===== src/rtl/bram_uart_streamer.sv =====
// bram_uart_streamer: streams a BRAM address window into a start/busy UART tx.
// Macro STREAMER_CHECKSUM_EN appends a mod-2**DATA_W checksum word to each pass.
// Ports: clk, rst (sync, active-high); start/stop/loop_en pass control;
//  first_addr/last_addr window; w_en/w_addr/w_data memory write port;
//  tx_busy in, tx_start/tx_data out (handshake); active/cur_addr/done status.
module bram_uart_streamer #(
  parameter int    DATA_W    = 8,
  parameter int    ADDR_W    = 8,
  parameter string INIT_FILE = "mem_init.txt"
) (
  input  logic              clk,
  input  logic              rst,
  input  logic              start,
  input  logic              stop,
  input  logic              loop_en,
  input  logic [ADDR_W-1:0] first_addr,
  input  logic [ADDR_W-1:0] last_addr,
  input  logic              w_en,
  input  logic [ADDR_W-1:0] w_addr,
  input  logic [DATA_W-1:0] w_data,
  input  logic              tx_busy,
  output logic              tx_start,
  output logic [DATA_W-1:0] tx_data,
  output logic              active,
  output logic [ADDR_W-1:0] cur_addr,
  output logic              done
);

  typedef enum logic [2:0] {
    S_IDLE,
    S_FETCH,
    S_LOAD,
    S_SEND,
    S_WAIT,
    S_NEXT,
    S_DONE
  } state_t;

  state_t            r_state;
  state_t            w_state_n;
  logic [DATA_W-1:0] r_mem [0:(1<<ADDR_W)-1];
  logic [DATA_W-1:0] r_rdata;
  logic [DATA_W-1:0] r_tx_data;
  logic [ADDR_W-1:0] r_cur_addr;
  logic [ADDR_W-1:0] r_first;
  logic [ADDR_W-1:0] r_last;
  logic              r_tx_start;
  logic              w_last;
  logic              w_pass_end;

  // Read-first: the read samples the array before this edge's write lands.
  always_ff @(posedge clk) begin
    if (w_en) r_mem[w_addr] <= w_data;
    r_rdata <= r_mem[r_cur_addr];
  end

  assign w_last = (r_cur_addr == r_last);

`ifdef STREAMER_CHECKSUM_EN
  logic [DATA_W-1:0] r_csum;
  logic              r_csum_phase;
  // With a checksum the pass ends after the checksum word, not after last_addr.
  assign w_pass_end = r_csum_phase;
`else
  assign w_pass_end = w_last;
`endif

  always_ff @(posedge clk) begin
    if (rst) r_state <= S_IDLE;
    else     r_state <= w_state_n;
  end

  always_comb begin
    w_state_n = r_state;
    unique case (r_state)
      S_IDLE:  if (start) w_state_n = S_FETCH;
      S_FETCH: w_state_n = S_LOAD;
      S_LOAD:  w_state_n = S_SEND;
      S_SEND:  if (r_tx_start && tx_busy) w_state_n = S_WAIT;
      S_WAIT:  if (!tx_busy) w_state_n = S_NEXT;
      S_NEXT: begin
        if (stop)
          w_state_n = S_DONE;
        else if (w_pass_end)
          w_state_n = loop_en ? S_FETCH : S_DONE;
`ifdef STREAMER_CHECKSUM_EN
        else if (w_last)
          w_state_n = S_SEND;
`endif
        else
          w_state_n = S_FETCH;
      end
      S_DONE:  w_state_n = S_IDLE;
      default: w_state_n = S_IDLE;
    endcase
  end

  always_ff @(posedge clk) begin
    if (rst) begin
      r_cur_addr   <= '0;
      r_first      <= '0;
      r_last       <= '0;
      r_tx_data    <= '0;
      r_tx_start   <= 1'b0;
`ifdef STREAMER_CHECKSUM_EN
      r_csum       <= '0;
      r_csum_phase <= 1'b0;
`endif
    end else begin
      unique case (r_state)
        S_IDLE: begin
          if (start) begin
            r_first      <= first_addr;
            r_last       <= last_addr;
            r_cur_addr   <= first_addr;
`ifdef STREAMER_CHECKSUM_EN
            r_csum       <= '0;
            r_csum_phase <= 1'b0;
`endif
          end
        end
        S_LOAD: begin
          r_tx_data <= r_rdata;
`ifdef STREAMER_CHECKSUM_EN
          r_csum    <= r_csum + r_rdata;
`endif
        end
        // Raise the request, drop it once busy is seen alongside it.
        S_SEND: r_tx_start <= !(r_tx_start && tx_busy);
        S_NEXT: begin
          if (w_state_n == S_FETCH) begin
            r_cur_addr <= w_pass_end ? r_first
                                     : r_cur_addr + ADDR_W'(1);
`ifdef STREAMER_CHECKSUM_EN
            if (w_pass_end) begin
              r_csum       <= '0;
              r_csum_phase <= 1'b0;
            end
`endif
          end
`ifdef STREAMER_CHECKSUM_EN
          if (w_state_n == S_SEND) begin
            r_tx_data    <= r_csum;
            r_csum_phase <= 1'b1;
          end
`endif
        end
        default: ;
      endcase
    end
  end

  assign tx_start = r_tx_start;
  assign tx_data  = r_tx_data;
  assign cur_addr = r_cur_addr;
  assign active   = (r_state != S_IDLE);
  assign done     = (r_state == S_DONE);

endmodule


===== config.mk =====
export PLATFORM = ihp-sg13g2
export DESIGN_NAME = bram_uart_streamer
export DESIGN_NICKNAME = d
export VERILOG_FILES = /design/src/rtl/bram_uart_streamer.sv
export SDC_FILE = /design/constraint.sdc
export NUM_CORES = 2
export LEC_CHECK = 0
export ABC_CLOCK_PERIOD_IN_PS = 1600
export BUFFER_PORTS_ARGS = -buffer_cell sg13g2_buf_2
export CAP_MARGIN = 40
export CORE_ASPECT_RATIO = 0.7
export CORE_MARGIN = 30
export CORE_UTILIZATION = 50
export CTS_CLUSTER_SIZE = 5
export DETAILED_ROUTE_END_ITERATION = 8
export PLACE_DENSITY = 0.68
export SLEW_MARGIN = 5
export SYNTH_ARGS = -nofsm -noshare
export SYNTH_HDL_FRONTEND = slang
export SYNTH_SLANG_ARGS = --single-unit

===== constraint.sdc =====
create_clock -name clk -period 1.6 [get_ports clk]
set_input_delay 0.16 -clock clk [delete_from_list [all_inputs] [get_ports clk]]
set_output_delay 0.16 -clock clk [all_outputs]
set_load 0.05 [all_outputs]

==> results.txt <==
Placed cell area: 205000 µm²
GRT Util Overall: 12.4%
Nets: 10300
Total Power: 154000 µW
Post-synth cell types: 38
Tapcells inserted: 0
Cts bufs inserted: 492
CTS tree: built
First-pass GRT wire length: 617 mm
Worst Setup End Kind: flop
Metal3 Routed Length: 226 mm
Lkg Pwr: 10.2 µW
Clock Skews: 15.9 ps
Setup Crit Path Kind: reg2reg
Initial core utilization: 50.3%
Worst EP arrival: 2390 ps
Worst slew pin tran: 556 ps
Fillers: 15800
H-tree depth: 6
Total Wirelength: 438 mm
Core Region: 362000 µm²
Die Width: 782 µm
Global Route Metal3 Usage: 23.5%
# setup viols final: 16
First drt pass iteration count: 5
Routability Congestion: 0.531
WP data required: 1900 ps
Max cap viols: 0
Chip Height: 565 µm
Crit path max fanout: 8
Metal4 WL: 11.8 mm
Skew-Pair Late Insertion Delay: 450 ps
WL per Instance: 42.5 µm
Drt drc: 0
DP HPWL: 330 mm
Gr busiest metal: Metal2
Initial antenna violation count: 2
Metal2 Wirelength: 199 mm
Clk pin slew, worst setup/hold paths: 20 ps
Drt first-iter violations: 3365
Most common flop cell mapped by yosys: dfrbpq_1
Mapped Area: 182000 µm²
Post-Syn Area per Cell: 26.3 µm²
RSZ-0062 raised after global routing: true
Routed Antenna Nets: 0
# clock sinks: 2092
Ys Warns: 1
Share of layout cells above drive strength 1: 15.2%
Design Area, Final: 232000 µm²
CTS max path bufs: 4
Largest net degree at the start of global routing: 9
Max Fclk: 480 MHz
Grt Metal4 use: 0.402%
Min Tclk post-route: 2080 ps
Metal2 Resource Use GR: 25.5%
Site Rows: 133
Slew HR: 77.8%
Power Density: 666 nW/µm²
IO buf count: 57
DR vias: 63900
Worst vdd ir: 20.6 mV
Seq/Total Area, Yosys: 56.2%
Final WS setup: -483 ps
Vias in the first global route: 69700
Yosys reg bits: 2092
Grt ovf: 0
Total Die Area: 442000 µm²
Reg-to-reg slack, setup: -480 ps
Failing checks: setup timing
Startpoint types: flop
Final Hold Viols: 0
IO Count: 58
Outcome: complete, but fails checks
CTS Root Cell: buf_16
Max-fanout violation count: 0
Area Growth Syn to Fin: 27.2%
Syn Inst Count: 6915
Tightest hold margin: 176 ps
Period utilisation layout: 130%
Via density: 6.19
HP Class: in2reg
Slew Viols, Final: 0
==> cell usage in the layout (no fill, tap or decap), types with 64 or more instances in the layout <==
cell type,instances
o21ai_1,166
mux2_1,2154
tiehi,2092
buf_1,618
buf_4,221
buf_2,387
buf_8,321
a22oi_1,64
nand3_1,86
nand2_1,221
mux4_1,468
buf_16,563
nand2b_1,156
nor2_1,284
dfrbpq_1,2089
==> flip-flops by register name, summed over array words and instances, names as in the netlist <==
signal	cells
cur_addr	8
r_first	8
r_last	8
r_mem	2048
r_rdata	8
r_state	3
tx_data	8
tx_start	1
==> power by group <==
group | internal, µW | total (µW) | switching, µW
Clock | 47200 | 66800 | 19600
Sequential | 74400 | 75400 | 1010
Combinational | 6590 | 12100 | 5550
Total | 128000 | 154000 | 26200
==> cells by family after synthesis <==
group           count (synthesis)  share of synthesized area, %
xor+xnor                       15                         0.119
mux                          2631                          31.3
other cells                     1                       0.00398
compound gates                369                          2.08
buf+inv                       852                          5.86
flops                        2092                          56.2
simple gates                  955                          4.36
==> layout make-up <==
| cell class | count | area [µm²] | area share [%] |
|---|---|---|---|
| Sequential cell | 2092 | 102000 | 44.2 |
| Multi-Input combinational cell | 3970 | 69300 | 29.9 |
| Clock buffer | 528 | 23700 | 10.2 |
| Timing Repair Buffer | 1608 | 21000 | 9.07 |
| Tie cell | 2092 | 15200 | 6.55 |
| Inverter | 20 | 122 | 0.0524 |
| Antenna cell | 1 | 5.44 | 0.00235 |
==> worst max-delay path: stages, from the launching register on <==
cell and delay, ps:
dfrbpq_2 230, buf_16 100, buf_1 80, buf_8 90
buf_16 80, buf_8 80, buf_8 90, mux4_1 230
mux2_1 150, o21ai_1 140, a21oi_1 120, buf_4 90
o21ai_1 310, a221oi_1 150
==> Yosys cell counts (64+ instances only) <==
library cell  instances  share of area (%)
a21oi_1              73               0.36
a22oi_1              64               0.38
buf_1               273                1.1
buf_2               237                1.2
buf_4               191                1.5
buf_8               105                1.4
dfrbpq_1           2092                 56
mux2_1             2163                 22
mux4_1              468                9.8
nand2_1             233               0.93
nand2b_1            158               0.79
nand3_1              86               0.43
nor2_1              289                1.2
o21ai_1             166               0.83
==> per-stage QoR <==
stage               setup WS [ps]  TNS, ps  util (%)  instances
detailed placement           -746   -26150      56.7       9708
floorplan                    2.41        0         -       9006
global placement             -731   -20290      56.7       9707
global route                 -562    -5840      64.0      10300
CTS                          -434    -4880      63.7      10300
finish                       -483    -4160      64.0      10300
==> per-layer routing <==
layer,vias to the layer above,share of wire [%]
Metal1,31900,-
Metal2,30600,45
Metal3,1316,52
Metal4,62,2.7
Metal5,-,0.42
==> what timing repair did <==
action | in CTS | in global routing
setup buffers | 27 | 26
resized for setup | 144 | 107
pin swaps | 41 | 64
endpoints found under the setup margin | 22 | 23
hold buffers | 26 | 0
hold endpoints to repair | 38 | 0
==> path summary, 6_finish.rpt <==
| kind | start | to | cells past startpoint |
|---|---|---|---|
| max | cur_addr[0] | r_rdata[3] | 13 |
| min | w_data[7] | r_mem[16][7] | 3 |
| max reg2reg | cur_addr[0] | r_rdata[3] | 13 |
| min reg2reg | tx_data[4] | tx_data[4] | 2 |
Note: power is estimated with default switching activity, not from simulation.
